`config.mk`:
```
export PLATFORM = asap7
export DESIGN_NAME = adc_param_ctrl
export DESIGN_NICKNAME = d
export VERILOG_FILES = /design/src/rtl/adc_param_ctrl.sv
export SDC_FILE = /design/constraint.sdc
export NUM_CORES = 1
export LEC_CHECK = 0
export ABC_CLOCK_PERIOD_IN_PS = 681
export BUFFER_PORTS_ARGS = -buffer_cell BUFx2_ASAP7_75t_R
export CAP_MARGIN = 20
export CORE_MARGIN = 1
export CORE_UTILIZATION = 55
export CORNER = TC
export DETAILED_ROUTE_END_ITERATION = 10
export PLACE_DENSITY = 0.8
export SKIP_CTS_REPAIR_TIMING = 1
export SLEW_MARGIN = 30
export SYNTH_ARGS = -nofsm -noshare
export SYNTH_HDL_FRONTEND = slang
export SYNTH_SLANG_ARGS = --single-unit
```
`constraint.sdc`:
```
# times in ps, capacitances in fF
create_clock -name fpga_clock -period 681 [get_ports fpga_clock]
set_input_delay 102.15 -clock fpga_clock [delete_from_list [all_inputs] [get_ports fpga_clock]]
set_output_delay 102.15 -clock fpga_clock [all_outputs]
set_load 5 [all_outputs]
```
`src/rtl/adc_param_ctrl.sv`:
```
// ADC-driven parameter controller: captures SPI frame words into shadow registers and
// commits them to the harmonic datapath only on sequencer sample boundaries.
module adc_param_ctrl #(
    parameter int unsigned DIV_BIT       = 9,
    parameter logic [15:0] MAX_FREQ_STEP = 16'd64,
    parameter logic [15:0] FREQ_MIN      = 16'd8,
    parameter logic [15:0] FREQ_MAX      = 16'd4000,
    parameter logic [23:0] STALE_CYCLES  = 24'd7200000,
    parameter logic [15:0] RESET_FREQ    = 16'd50,
    parameter logic [15:0] RESET_FSCALE  = 16'd120,
    parameter int unsigned RESET_HSCALE  = 270,
    parameter int unsigned RESET_INIT    = 511
) (
    input  logic               fpga_clock,
    input  logic               reset,
    input  logic               i_Data_Received,
    input  logic [15:0]        i_Data0,
    input  logic [15:0]        i_Data1,
    input  logic [15:0]        i_Data2,
    input  logic [15:0]        i_Data3,
    input  logic               i_Commit,
    output logic [15:0]        o_Frequency,
    output logic [15:0]        o_Freq_Scale,
    output logic [DIV_BIT-1:0] o_Harmonic_Scale,
    output logic [DIV_BIT-1:0] o_Scale_Initial,
    output logic               o_Update_Pending,
    output logic               o_Adc_Stale,
    output logic [7:0]         o_Frame_Count
);

    localparam logic [DIV_BIT-1:0] RST_HSCALE = DIV_BIT'(RESET_HSCALE);
    localparam logic [DIV_BIT-1:0] RST_INIT   = DIV_BIT'(RESET_INIT);
    localparam logic signed [16:0] STEP       = $signed({1'b0, MAX_FREQ_STEP});

    typedef enum logic [1:0] {IDLE, PENDING, SLEW} state_t;

    state_t               state_q, state_d;
    logic                 data_rx_q;
    logic                 capture;
    logic                 commit;
    logic [15:0]          shd_freq, shd_fscale;
    logic [DIV_BIT-1:0]   shd_hscale, shd_init;
    logic [15:0]          freq_clamped;
    logic [15:0]          freq_step;
    logic signed [16:0]   freq_diff;
    logic [23:0]          stale_cnt, stale_next;

    // Oversized scale words saturate rather than wrap
    function automatic logic [DIV_BIT-1:0] sat_scale(input logic [15:0] d);
        if (|d[15:DIV_BIT]) return '1;
        return d[DIV_BIT-1:0];
    endfunction

    assign capture = i_Data_Received & ~data_rx_q;

    always_comb begin
        freq_clamped = i_Data0;
        if (i_Data0 < FREQ_MIN)      freq_clamped = FREQ_MIN;
        else if (i_Data0 > FREQ_MAX) freq_clamped = FREQ_MAX;
    end

    // One bounded frequency step toward the shadow target
    assign freq_diff = $signed({1'b0, shd_freq}) - $signed({1'b0, o_Frequency});

    always_comb begin
        freq_step = shd_freq;
        if (freq_diff > STEP)       freq_step = o_Frequency + MAX_FREQ_STEP;
        else if (freq_diff < -STEP) freq_step = o_Frequency - MAX_FREQ_STEP;
    end

    always_ff @(posedge fpga_clock) begin
        if (reset) state_q <= IDLE;
        else       state_q <= state_d;
    end

    // A capture always wins the next state; commit in IDLE is ignored
    always_comb begin
        state_d = state_q;
        commit  = 1'b0;
        case (state_q)
            IDLE: begin
                if (capture) state_d = PENDING;
            end
            PENDING, SLEW: begin
                if (i_Commit) begin
                    commit  = 1'b1;
                    state_d = (freq_step == shd_freq) ? IDLE : SLEW;
                end
                if (capture) state_d = PENDING;
            end
            default: state_d = IDLE;
        endcase
    end

    always_ff @(posedge fpga_clock) begin
        if (reset) begin
            data_rx_q     <= 1'b0;
            shd_freq      <= RESET_FREQ;
            shd_fscale    <= RESET_FSCALE;
            shd_hscale    <= RST_HSCALE;
            shd_init      <= RST_INIT;
            o_Frame_Count <= 8'd0;
        end else begin
            data_rx_q <= i_Data_Received;
            if (capture) begin
                shd_freq      <= freq_clamped;
                shd_fscale    <= i_Data3;
                shd_hscale    <= sat_scale(i_Data1);
                shd_init      <= sat_scale(i_Data2);
                o_Frame_Count <= o_Frame_Count + 8'd1;
            end
        end
    end

    // Active parameters move only on a commit; the commit reads the pre-capture shadow
    always_ff @(posedge fpga_clock) begin
        if (reset) begin
            o_Frequency      <= RESET_FREQ;
            o_Freq_Scale     <= RESET_FSCALE;
            o_Harmonic_Scale <= RST_HSCALE;
            o_Scale_Initial  <= RST_INIT;
            o_Update_Pending <= 1'b0;
        end else begin
            o_Update_Pending <= (state_d != IDLE);
            if (commit) begin
                o_Frequency      <= freq_step;
                o_Freq_Scale     <= shd_fscale;
                o_Harmonic_Scale <= shd_hscale;
                o_Scale_Initial  <= shd_init;
            end
        end
    end

    always_comb begin
        if (capture)                        stale_next = 24'd0;
        else if (stale_cnt == STALE_CYCLES) stale_next = stale_cnt;
        else                                stale_next = stale_cnt + 24'd1;
    end

    always_ff @(posedge fpga_clock) begin
        if (reset) begin
            stale_cnt   <= 24'd0;
            o_Adc_Stale <= 1'b0;
        end else begin
            stale_cnt   <= stale_next;
            o_Adc_Stale <= (stale_next == STALE_CYCLES);
        end
    end

endmodule

```
==> load_flow_metrics.sql, run 1 <==
INSERT INTO impl_metrics (metric_group, metric, value, unit) VALUES
('status', 'outcome', 'complete, no violations', ''),
('synth', 'top_post_synthesis_cells_by_area', 'DFFHQNx1 38%, NAND2x1 7.9%, OA211x2 6.3%', ''),
('layout', 'syn_to_final_growth', '15.0', '%'),
('die', 'core_area', '184', 'um2'),
('global_route', 'grtUsagem2', '21.4', '%'),
('synth', 'avgSynthCellArea', '0.130', 'um2'),
('critical_path', 'critical_path_start_type', 'flip-flop', ''),
('synth', 'synth-async-reset-ratio', '0', '%'),
('clocking', 'clkSinkCount', '133', ''),
('synth', 'synthCells', '792', ''),
('power', 'reported_net_switching_power', '0.190', 'mW'),
('placement', 'post_dp_cell_area', '112', 'um2'),
('die', 'initial_core_util', '55.9', '%'),
('critical_path', 'cp_data_required_time', '750', 'ps'),
('clocking', 'clockRootBuffer', 'BUFx4', ''),
('global_route', 'globalRoute.busiestLayer', 'M2', ''),
('synth', 'synth_top_area_share', '37.6', '%'),
('global_route', 'grt_pass1_wl', '3250', 'um'),
('timing', 'fmaxAchievable', '1890', 'MHz'),
('timing', 'share_of_the_cycle_needed_by_the_critical_path_after_routing', '77.9', '%'),
('global_route', 'grt.total_usage', '10.2', '%'),
('power', 'p_per_area', '5600', 'nW/um2'),
('global_route', 'grt_start_max_net_pins', '60', ''),
('routing', 'route.final.wire_length', '2040', 'um'),
('global_route', 'first_global_vias', '6949', ''),
('routing', 'post_drt_via_cell_ratio', '7.38', ''),
('global_route', 'gr-total-overflow', '0', ''),
('worst_hold_path', 'holdCritPathClass', 'input port to flip-flop', ''),
('flow_run', 'max-cap-violations', '0', ''),
('layout', 'stdcell_area', '119', 'um2'),
('placement', 'port-buffer-count', '127', ''),
('critical_path', 'timing_worst_setup_path_type', 'flip-flop to flip-flop', ''),
('synth', 'synth_most_common_cell', 'DFFHQNx1', ''),
('timing', 'final_hold_viol_count', '0', ''),
('critical_path', 'timing.critical_path.to_type', 'flip-flop', ''),
('synth', 'netlist-cell-type-count', '35', ''),
('placement', 'place.gp.congestion', '0.587', ''),
('die', 'design.portCount', '128', ''),
('routing', 'initialDrtViolationCount', '188', ''),
('clocking', 'path_clk_slew', '15', 'ps'),
('timing', 'timing.final.crit_period', '530', 'ps'),
('die', 'floorplan.die.height', '15.7', 'um'),
('timing', 'relSlewSlack', '40.1', '%'),
('routing', 'route.detailed.wl_per_inst', '2.01', 'um'),
('timing', 'rsz_0062_raised_after_global_routing', 'no', ''),
('layout', 'finish.cell_count_without_fillers', '1011', ''),
('synth', 'synth.yosys.warnings', '1', ''),
('synth', 'synth.net_count', '860', ''),
('timing', 'tightestPinTransition', '192', 'ps'),
('critical_path', 'critical_path_arrival', '600', 'ps'),
('clocking', 'clk_path_buf_depth', '2', ''),
('placement', 'placed_cells_incl_taps', '979', ''),
('clocking', 'worst_skew_pair.late_latency', '84', 'ps'),
('routing', 'drt_drc_violations_left', '0', ''),
('power', 'vdd_drop_max', '0.00205', 'V'),
('clocking', 'number_of_levels_the_h_tree_was_split_into', '4', ''),
('routing', 'vias', '7463', ''),
('clocking', 'num_cts_buffers', '17', ''),
('die', 'die_width', '15.7', 'um'),
('timing', 'setup_viol', '0', ''),
('layout', 'finalNetCount', '966', ''),
('timing', 'final_max_slew_viol_count', '0', ''),
('power', 'power_frac_comb', '21.3', '%'),
('layout', 'n_antenna_cell', '0', ''),
('synth', 'largest_area_contributor_in_the_synthesized_netlist', 'DFFHQNx1', ''),
('die', 'rows', '50', ''),
('synth', 'syn-cell-area', '103', 'um2'),
('placement', 'dp.final_hpwl', '1510', 'um'),
('synth', 'most_instantiated_cells_after_synthesis', '133 x DFFHQNx1, 93 x NAND2x1, 92 x INVx1', ''),
('power', 'power_frac_clock', '40.7', '%'),
('power', 'power.internal', '0.474', 'mW'),
('synth', 'postSynthRegisterBits', '133', ''),
('clocking', 'tritoncts_clock_tree', 'built', ''),
('routing', 'ant_nets', '0', ''),
('routing', 'drt_pass1_iterations', '4', ''),
('power', 'p_leak', '107', 'nW'),
('power', 'power_switching_share', '28.6', '%'),
('synth', 'synthFlopType', 'DFFHQNx1', ''),
('synth', 'synth.yosys.seq_area_share', '37.6', '%'),
('power', 'seqPwrFrac', '38.0', '%'),
('die', 'full_die_area', '246', 'um2'),
('timing', 'worst_clock_skew', '5.82', 'ps'),
('global_route', 'globalRoutem4Util', '2.95', '%'),
('global_route', 'gr-usage-m3', '21.3', '%'),
('layout', 'drive_above_1_share', '38.9', '%'),
('timing', 'setup-tns-final', '0', 'ps'),
('critical_path', 'worstPathMaxFanout', '11', '');
[flip-flops by register name, summed over array words and instances, names as in the netlist]
name / count
o_Frequency: 16
state_q: 2
o_Update_Pending: 1
shd_init: 9
shd_fscale: 16
o_Freq_Scale: 16
o_Harmonic_Scale: 9
stale_cnt: 24
o_Adc_Stale: 1
o_Scale_Initial: 9
data_rx_q: 1
o_Frame_Count: 8
shd_hscale: 9
shd_freq: 12
[worst max-delay path: stages (launching register included)]
cell and delay, ps:
DFFHQNx1 90, XNOR2x2 59, AND2x2 26, AO32x1 30
AO32x1 36, OR4x1 48, AO22x1 30, OR5x1 63
NAND2x1 51, AND5x1 50, OA31x2 30
[cell usage in the layout (no fill, tap or decap), types with 24 or more instances in the layout]
cell type,count
AND2x2,47
DFFHQNx1,133
AND3x1,38
OR3x1,25
XNOR2x2,24
INVx1,91
BUFx2,128
AO21x1,58
NAND2x1,93
OA211x2,56
[path summary, 6_finish.rpt]
path                            slack, ps           start  depth (start not counted)               to
worst min-delay path                   38      i_Data1[1]                          3    shd_hscale[1]
worst max-delay path                  151  o_Frequency[7]                         10  o_Frequency[13]
worst max register to register        151  o_Frequency[7]                         10  o_Frequency[13]
worst min register to register         55   shd_hscale[1]                          1    shd_hscale[1]
[cells by family after synthesis]
| group | count (synthesis) | share of synthesized area, % |
|---|---|---|
| AO/OA/AOI/OAI | 211 | 24.9 |
| AND/OR/NAND/NOR | 277 | 24.9 |
| buffers and inverters | 135 | 7.03 |
| flip-flops | 133 | 37.6 |
| XOR/XNOR | 34 | 5.31 |
| adder cells (fa/ha/maj) | 2 | 0.255 |
[area by class of cell]
class,count,area [um2]
timing repair buffer,130,9.52
tap,100,2.92
clock buffer,23,5.16
sequential,133,38.8
clock inverter,9,1.09
inverter,92,4.04
fill,982,65.9
multi-input combinational,524,57.0
[stage by stage]
step | utilization, % | total power, mW | hold WS, ps | worst slack (ps)
final | 64.3 | 0.663 | 37.9 | 151
after CTS | 64.3 | 0.664 | 37.1 | 153
after global placement | 60.9 | 0.399 | 54.1 | 157
after floorplan | - | 0.380 | 52.8 | 199
after detailed placement | 60.9 | 0.400 | 54.7 | 150
after global routing | 64.3 | 0.679 | 34.2 | 137
[power groups by stage]
stage	clock [mW]	combinational, mW	sequential, mW
3_5_place_dp	0	0.140	0.259
5_1_grt	0.279	0.147	0.252
2_1_floorplan	0	0.124	0.256
4_1_cts	0.271	0.141	0.252
6_report	0.270	0.141	0.252
3_3_place_gp	0	0.140	0.259
[routing by layer]
| metal | vias to the layer above | routed length [um] |
|---|---|---|
| M4 | 113 | 161 |
| M6 | 0 | 0 |
| M2 | 3971 | 754 |
| M1 | 2987 | - |
| M5 | 0 | 89 |
| M7 | - | 0 |
| M3 | 392 | 1030 |
Note: power is estimated with default switching activity, not from simulation.
==> run 2, diff against run 1 <==
ABC_AREA = 1   (was default)
ABC_CLOCK_PERIOD_IN_PS = 535   (was 681)
clock period = 535 ps   (was 681 ps; I/O delays follow)
==> run 2 against run 1 <==
Net effect: clock skew shrank 0.25 ps; sequential share of layout area shrank 2.2 points; global-route usage shrank 0.16 points; power grew 30%; non-clock buffer count grew 7; utilization is essentially flat; final area grew 7.4%; combinational power grew 57%; flip-flop and latch count is the same; count of clock-buffer cells in the layout shrank 4; first-iteration DRC count shrank 8.5%.
==> load_flow_metrics.sql, run 2 <==
INSERT INTO impl_metrics (metric_group, metric, value, unit) VALUES
('status', 'outcome', 'complete, no violations', ''),
('critical_path', 'timing.critical_path.to_type', 'flip-flop', ''),
('layout', 'largest_reg_flops', '24', ''),
('placement', 'place.gp.congestion', '0.594', ''),
('timing', 'setup-tns-final', '0', 'ps'),
('timing', 'timing.final.crit_period', '464', 'ps'),
('routing', 'drt_pass1_iterations', '3', ''),
('flow_run', 'max-cap-violations', '0', ''),
('layout', 'layout_common_cells', '156 x INVx1, 133 x DFFHQNx1, 127 x BUFx2', ''),
('global_route', 'first_global_vias', '7454', ''),
('synth', 'synth-async-reset-ratio', '0', '%'),
('layout', 'syn_to_final_growth', '15.6', '%'),
('timing', 'tightestPinTransition', '170', 'ps'),
('global_route', 'grtUsagem2', '20.7', '%'),
('timing', 'worst_clock_skew', '5.57', 'ps'),
('synth', 'syn-cell-area', '110', 'um2'),
('synth', 'postSynthRegisterBits', '133', ''),
('timing', 'final_hold_viol_count', '0', ''),
('clocking', 'clockRootBuffer', 'BUFx4', ''),
('clocking', 'number_of_levels_the_h_tree_was_split_into', '4', ''),
('synth', 'synth.yosys.warnings', '1', ''),
('timing', 'fmaxAchievable', '2150', 'MHz'),
('layout', 'drive_above_1_share', '31.8', '%'),
('routing', 'route.final.wire_length', '2100', 'um'),
('worst_hold_path', 'worst_hold_path.num_cells', '2', ''),
('clocking', 'tritoncts_clock_tree', 'built', ''),
('die', 'die_width', '16.1', 'um'),
('power', 'vdd_drop_max', '0.00254', 'V'),
('critical_path', 'critical_path_start_type', 'flip-flop', ''),
('timing', 'relSlewSlack', '47.0', '%'),
('global_route', 'grt_pass1_wl', '3400', 'um'),
('critical_path', 'timing_worst_setup_path_type', 'flip-flop to flip-flop', ''),
('critical_path', 'cp_data_required_time', '605', 'ps'),
('clocking', 'path_clk_slew', '18', 'ps'),
('synth', 'top_post_synthesis_cells_by_area', 'DFFHQNx1 35%, NOR2x1 7.0%, INVx1 6.3%', ''),
('die', 'full_die_area', '261', 'um2'),
('synth', 'synth_top_area_share', '35.2', '%'),
('die', 'design.portCount', '128', ''),
('synth', 'avgSynthCellArea', '0.122', 'um2'),
('clocking', 'num_cts_buffers', '17', ''),
('die', 'initial_core_util', '55.6', '%'),
('placement', 'dp.final_hpwl', '1600', 'um'),
('routing', 'ant_nets', '0', ''),
('synth', 'synth.net_count', '971', ''),
('power', 'p_per_area', '6790', 'nW/um2'),
('timing', 'share_of_the_cycle_needed_by_the_critical_path_after_routing', '86.8', '%'),
('layout', 'n_antenna_cell', '0', ''),
('synth', 'synthCells', '903', ''),
('clocking', 'clkSinkCount', '133', ''),
('layout', 'layout.cells.most_common', 'INVx1', ''),
('global_route', 'globalRoute.busiestLayer', 'M3', ''),
('synth', 'most_instantiated_cells_after_synthesis', '158 x INVx1, 133 x DFFHQNx1, 88 x NOR2x1', ''),
('global_route', 'gr-total-overflow', '0', ''),
('clocking', 'clk_path_buf_depth', '2', ''),
('die', 'floorplan.die.height', '16.1', 'um'),
('routing', 'vias', '7634', ''),
('layout', 'finalNetCount', '1092', ''),
('synth', 'synthFlopType', 'DFFHQNx1', ''),
('clocking', 'worst_skew_pair.late_latency', '84', 'ps'),
('timing', 'setup_viol', '0', ''),
('critical_path', 'rr_worst_depth', '15', ''),
('critical_path', 'worstPathMaxFanout', '10', ''),
('global_route', 'globalRoutem4Util', '3.41', '%'),
('timing', 'rsz_0062_raised_after_global_routing', 'no', ''),
('placement', 'post_dp_cell_area', '120', 'um2'),
('routing', 'post_drt_via_cell_ratio', '6.69', ''),
('critical_path', 'critical_path_arrival', '534', 'ps'),
('die', 'core_area', '198', 'um2'),
('global_route', 'gr-usage-m3', '21.0', '%'),
('global_route', 'grt.total_usage', '10.0', '%'),
('synth', 'netlist-cell-type-count', '39', ''),
('synth', 'synth_most_common_cell', 'INVx1', ''),
('synth', 'synth.yosys.seq_area_share', '35.2', '%'),
('global_route', 'grt_start_max_net_pins', '54', ''),
('placement', 'port-buffer-count', '127', ''),
('layout', 'stdcell_area', '127', 'um2'),
('power', 'fin_total_pwr', '0.864', 'mW'),
('routing', 'drt_drc_violations_left', '0', ''),
('synth', 'largest_area_contributor_in_the_synthesized_netlist', 'DFFHQNx1', ''),
('layout', 'largest_register_by_flop_count', 'stale_cnt', ''),
('routing', 'route.detailed.wl_per_inst', '1.84', 'um'),
('die', 'rows', '52', ''),
('timing', 'final_max_slew_viol_count', '0', ''),
('worst_hold_path', 'holdCritPathClass', 'input port to flip-flop', ''),
('power', 'p_leak', '112', 'nW'),
('routing', 'initialDrtViolationCount', '172', '');
[run 2: metal layers]
layer	vias to the layer above	routed length (um)
M7	-	0
M6	0	0
M5	0	104
M4	118	171
M3	342	1060
M2	4035	766
M1	3139	-
[run 2: area by class of cell]
| class | instances | area (um2) |
|---|---|---|
| Clock buffer | 19 | 4.01 |
| Clock inverter | 13 | 2.61 |
| Fill cell | 999 | 70.6 |
| Inverter | 170 | 7.71 |
| Multi-Input combinational cell | 565 | 60.6 |
| Sequential cell | 133 | 38.8 |
| Tap cell | 104 | 3.03 |
| Timing Repair Buffer | 137 | 10.5 |
[run 2: cells by family (layout without fill, tap and decap cells)]
logic type      Yosys count  count (layout)  share of synthesized area, %
compound gates          235             235                          23.4
simple gates            292             292                          26.1
xor+xnor                 37              37                          5.43
buf+inv                 205             339                          9.71
fa+ha+maj                 1               1                         0.119
flops                   133             133                          35.2
[run 2: per-stage QoR]
stage | cells | utilization (%) | hold slack, ps | setup slack, ps
floorplan | 903 | - | 54.9 | 120
global placement | 1105 | 60.6 | 56.4 | 80.8
detailed placement | 1105 | 60.6 | 56.5 | 72.5
CTS | 1137 | 63.9 | 11.8 | 73.0
global route | 1141 | 64.3 | 8.32 | 50.2
finish | 1141 | 64.3 | 14.0 | 70.6
[run 2: final timing paths]
kind / slack, ps / from / endpoint
max reg2reg: 71 / o_Frequency[10] / o_Frequency[4]
max: 71 / o_Frequency[10] / o_Frequency[4]
min reg2reg: 57 / shd_fscale[5] / shd_fscale[5]
min: 14 / i_Data3[2] / shd_fscale[2]
[run 2: power by group]
group / switching [mW] / internal, mW
registers: 0.0101 / 0.312
clock network: 0.145 / 0.175
logic: 0.137 / 0.0851
total: 0.292 / 0.572
[run 2: critical path, stage by stage (launching register included)]
cell and delay (ps):
DFFHQNx1 90, XNOR2x1 44, NAND2x1 30, NOR2x1 20, AND3x1 21, AOI21x1 22, INVx1 20, NOR2x2 17
INVx1 12, NOR2x1 13, NAND2x1 10, OAI21x1 54, NAND3x2 40, INVx5 22, NAND2x2 12, NAND2x2 13
==> run 3, diff against run 2 <==
RECOVER_POWER = 100   (was default)
==> run 3 against run 2 <==
Net effect: sequential power about the same; maximum frequency decreased by 5.1%; final cell count did not move; power is 0.33% lower; first-iteration DRC count decreased by 6.4%; flip-flop and latch count unchanged; global-route usage did not move; clock skew up 0.16 ps; count of clock-buffer cells in the layout did not move; non-clock buffer count unchanged; combinational power about the same; final area fell by 0.62%; critical path type unchanged; critical endpoint is now o_Frequency[1]; highest routed layer unchanged.
==> load_flow_metrics.sql, run 3 (synthesis gave the netlist of run 2 again) <==
INSERT INTO impl_metrics (metric_group, metric, value, unit) VALUES
('placement', 'dp.final_hpwl', '1600', 'um'),
('worst_hold_path', 'holdCritPathClass', 'input port to flip-flop', ''),
('flow_run', 'max-cap-violations', '0', ''),
('routing', 'drt_pass1_iterations', '4', ''),
('routing', 'vias', '7642', ''),
('critical_path', 'timing.critical_path.to_type', 'flip-flop', ''),
('timing', 'timing.final.crit_period', '489', 'ps'),
('critical_path', 'timing_worst_setup_path_type', 'flip-flop to flip-flop', ''),
('critical_path', 'critical_path_arrival', '566', 'ps'),
('timing', 'share_of_the_cycle_needed_by_the_critical_path_after_routing', '91.4', '%'),
('critical_path', 'worstPathMaxFanout', '10', ''),
('die', 'design.portCount', '128', ''),
('timing', 'fmaxAchievable', '2040', 'MHz'),
('timing', 'final_hold_viol_count', '0', ''),
('clocking', 'number_of_levels_the_h_tree_was_split_into', '4', ''),
('layout', 'layout_common_cells', '165 x INVx1, 134 x BUFx2, 133 x DFFHQNx1', ''),
('routing', 'route.final.wire_length', '2100', 'um'),
('timing', 'final_max_slew_viol_count', '0', ''),
('critical_path', 'cp_data_required_time', '612', 'ps'),
('routing', 'drt_drc_violations_left', '0', ''),
('layout', 'post-route-util', '63.9', '%'),
('status', 'outcome', 'complete, no violations', ''),
('power', 'vdd_drop_max', '0.00253', 'V'),
('routing', 'uppermost_metal_layer_occupied_by_signal_nets', 'M5', ''),
('global_route', 'grt.total_usage', '10.0', '%'),
('placement', 'port-buffer-count', '127', ''),
('timing', 'rsz_0062_raised_after_global_routing', 'no', ''),
('clocking', 'clk_path_buf_depth', '2', ''),
('routing', 'initialDrtViolationCount', '161', ''),
('power', 'p_per_area', '6810', 'nW/um2'),
('die', 'floorplan.die.height', '16.1', 'um'),
('layout', 'multi_input_area', '60.3', 'um2'),
('die', 'rows', '52', ''),
('global_route', 'first_global_vias', '7454', ''),
('clocking', 'path_clk_slew', '18', 'ps'),
('clocking', 'clockRootBuffer', 'BUFx4', ''),
('timing', 'tightestPinTransition', '227', 'ps'),
('timing', 'worst_clock_skew', '5.74', 'ps'),
('routing', 'ant_nets', '0', ''),
('global_route', 'grt_start_max_net_pins', '54', ''),
('critical_path', 'r2r_slack', '46', 'ps'),
('timing', 'setup-tns-final', '0', 'ps'),
('die', 'die_width', '16.1', 'um'),
('critical_path', 'category_of_cells_accounting_for_the_largest_share_of_critical_path_delay', 'simple AND/OR/NAND/NOR gates', ''),
('timing', 'setup_viol', '0', ''),
('die', 'initial_core_util', '55.6', '%'),
('placement', 'placed_cells_incl_taps', '1105', ''),
('clocking', 'tritoncts_clock_tree', 'built', ''),
('timing', 'hold_ws', '13.9', 'ps'),
('timing', 'relSlewSlack', '29.1', '%'),
('layout', 'drive_above_1_share', '30.7', '%'),
('layout', 'largest_register_by_flop_count', 'stale_cnt', ''),
('layout', 'fillerInstances', '1007', ''),
('die', 'core_area', '198', 'um2'),
('layout', 'finalNetCount', '1092', ''),
('layout', 'n_antenna_cell', '0', ''),
('critical_path', 'critical-path-max-stage-delay', '90', 'ps'),
('clocking', 'num_cts_buffers', '17', ''),
('critical_path', 'crit_buf_inv', '2', ''),
('layout', 'seqCellArea', '38.8', 'um2'),
('routing', 'routed_m2_length', '767', 'um'),
('layout', 'syn_to_final_growth', '14.9', '%'),
('clocking', 'clkSinkCount', '133', ''),
('global_route', 'grt_pass1_wl', '3400', 'um'),
('global_route', 'gr-total-overflow', '0', ''),
('critical_path', 'critical_path.cell_chain', 'XOR2x2 > NOR2x2 > NAND2x2 > NOR2x2 > NAND2x2 > INVx2 > OAI21x1 > NAND2x1 > AND2x2 > NAND2x1 > OAI21x1 > NAND3x1 > INVx5 > NAND2x1 > NAND2x2', ''),
('layout', 'finish.cell_count_without_fillers', '1141', ''),
('die', 'full_die_area', '261', 'um2'),
('critical_path', 'critical_path.slowest_cell', 'DFFHQNx1', ''),
('clocking', 'worst_skew_pair.late_latency', '85', 'ps'),
('layout', 'layout.cells.most_common', 'INVx1', ''),
('power', 'fin_total_pwr', '0.862', 'mW'),
('routing', 'route.m4.wl', '173', 'um'),
('layout', 'largest_reg_flops', '24', ''),
('routing', 'post_drt_via_cell_ratio', '6.70', ''),
('placement', 'place.gp.congestion', '0.594', ''),
('routing', 'route.detailed.wl_per_inst', '1.84', 'um'),
('routing', 'wl_m3', '1060', 'um'),
('critical_path', 'critical_path_start_type', 'flip-flop', ''),
('power', 'p_leak', '110', 'nW');
-- run 3: cell count changes in the layout (fill, tap and decap cells not counted), moves of 5 or more --
cell | before | now
BUFx2 | 127 | 134
BUFx3 | 6 | 1
INVx2 | 11 | 3
INVx1 | 156 | 165
-- run 3: metrics by stage --
step                worst slack, ps  cell area [um2]
detailed placement             72.5              120
global route                   27.7              126
CTS                            73.0              127
floorplan                       120              110
global placement               80.8              120
finish                         45.8              126
-- run 3: final timing paths --
path / start / endpoint / cells after the start
worst max-delay path: o_Frequency[10] / o_Frequency[1] / 15
worst min-delay path: i_Data3[2] / shd_fscale[2] / 2
worst max register to register: o_Frequency[10] / o_Frequency[1] / 15
worst min register to register: shd_fscale[5] / shd_fscale[5] / 1
-- run 3: layout make-up --
class / count / area share, %
Clock buffer: 19 / 3.17
Clock inverter: 13 / 2.06
Inverter: 170 / 5.98
Multi-Input combinational cell: 565 / 47.7
Sequential cell: 133 / 30.7
Tap cell: 104 / 2.40
Timing Repair Buffer: 137 / 8.02
-- run 3: routing by layer --
metal / vias up / global-route usage [%]
M7: - / 0
M6: 0 / 0
M5: 0 / 3.54
M4: 108 / 3.41
M3: 365 / 21.0
M2: 4029 / 20.7
M1: 3140 / -
-- run 3: worst reg2reg max path, delay by kind of cell, from the launching register on --
family,cells,stage delay (ps)
DFF,1,90
buffers and inverters,2,34
AOI/OAI and AO/OA,2,50
and+or+nand+nor,10,247
xor gates and xnor gates,1,60
-- run 3: power by group --
part	total (mW)	internal, mW	switching, mW
clock network	0.320	0.175	0.145
registers	0.322	0.312	0.00995
logic	0.219	0.0840	0.135
total	0.862	0.571	0.290
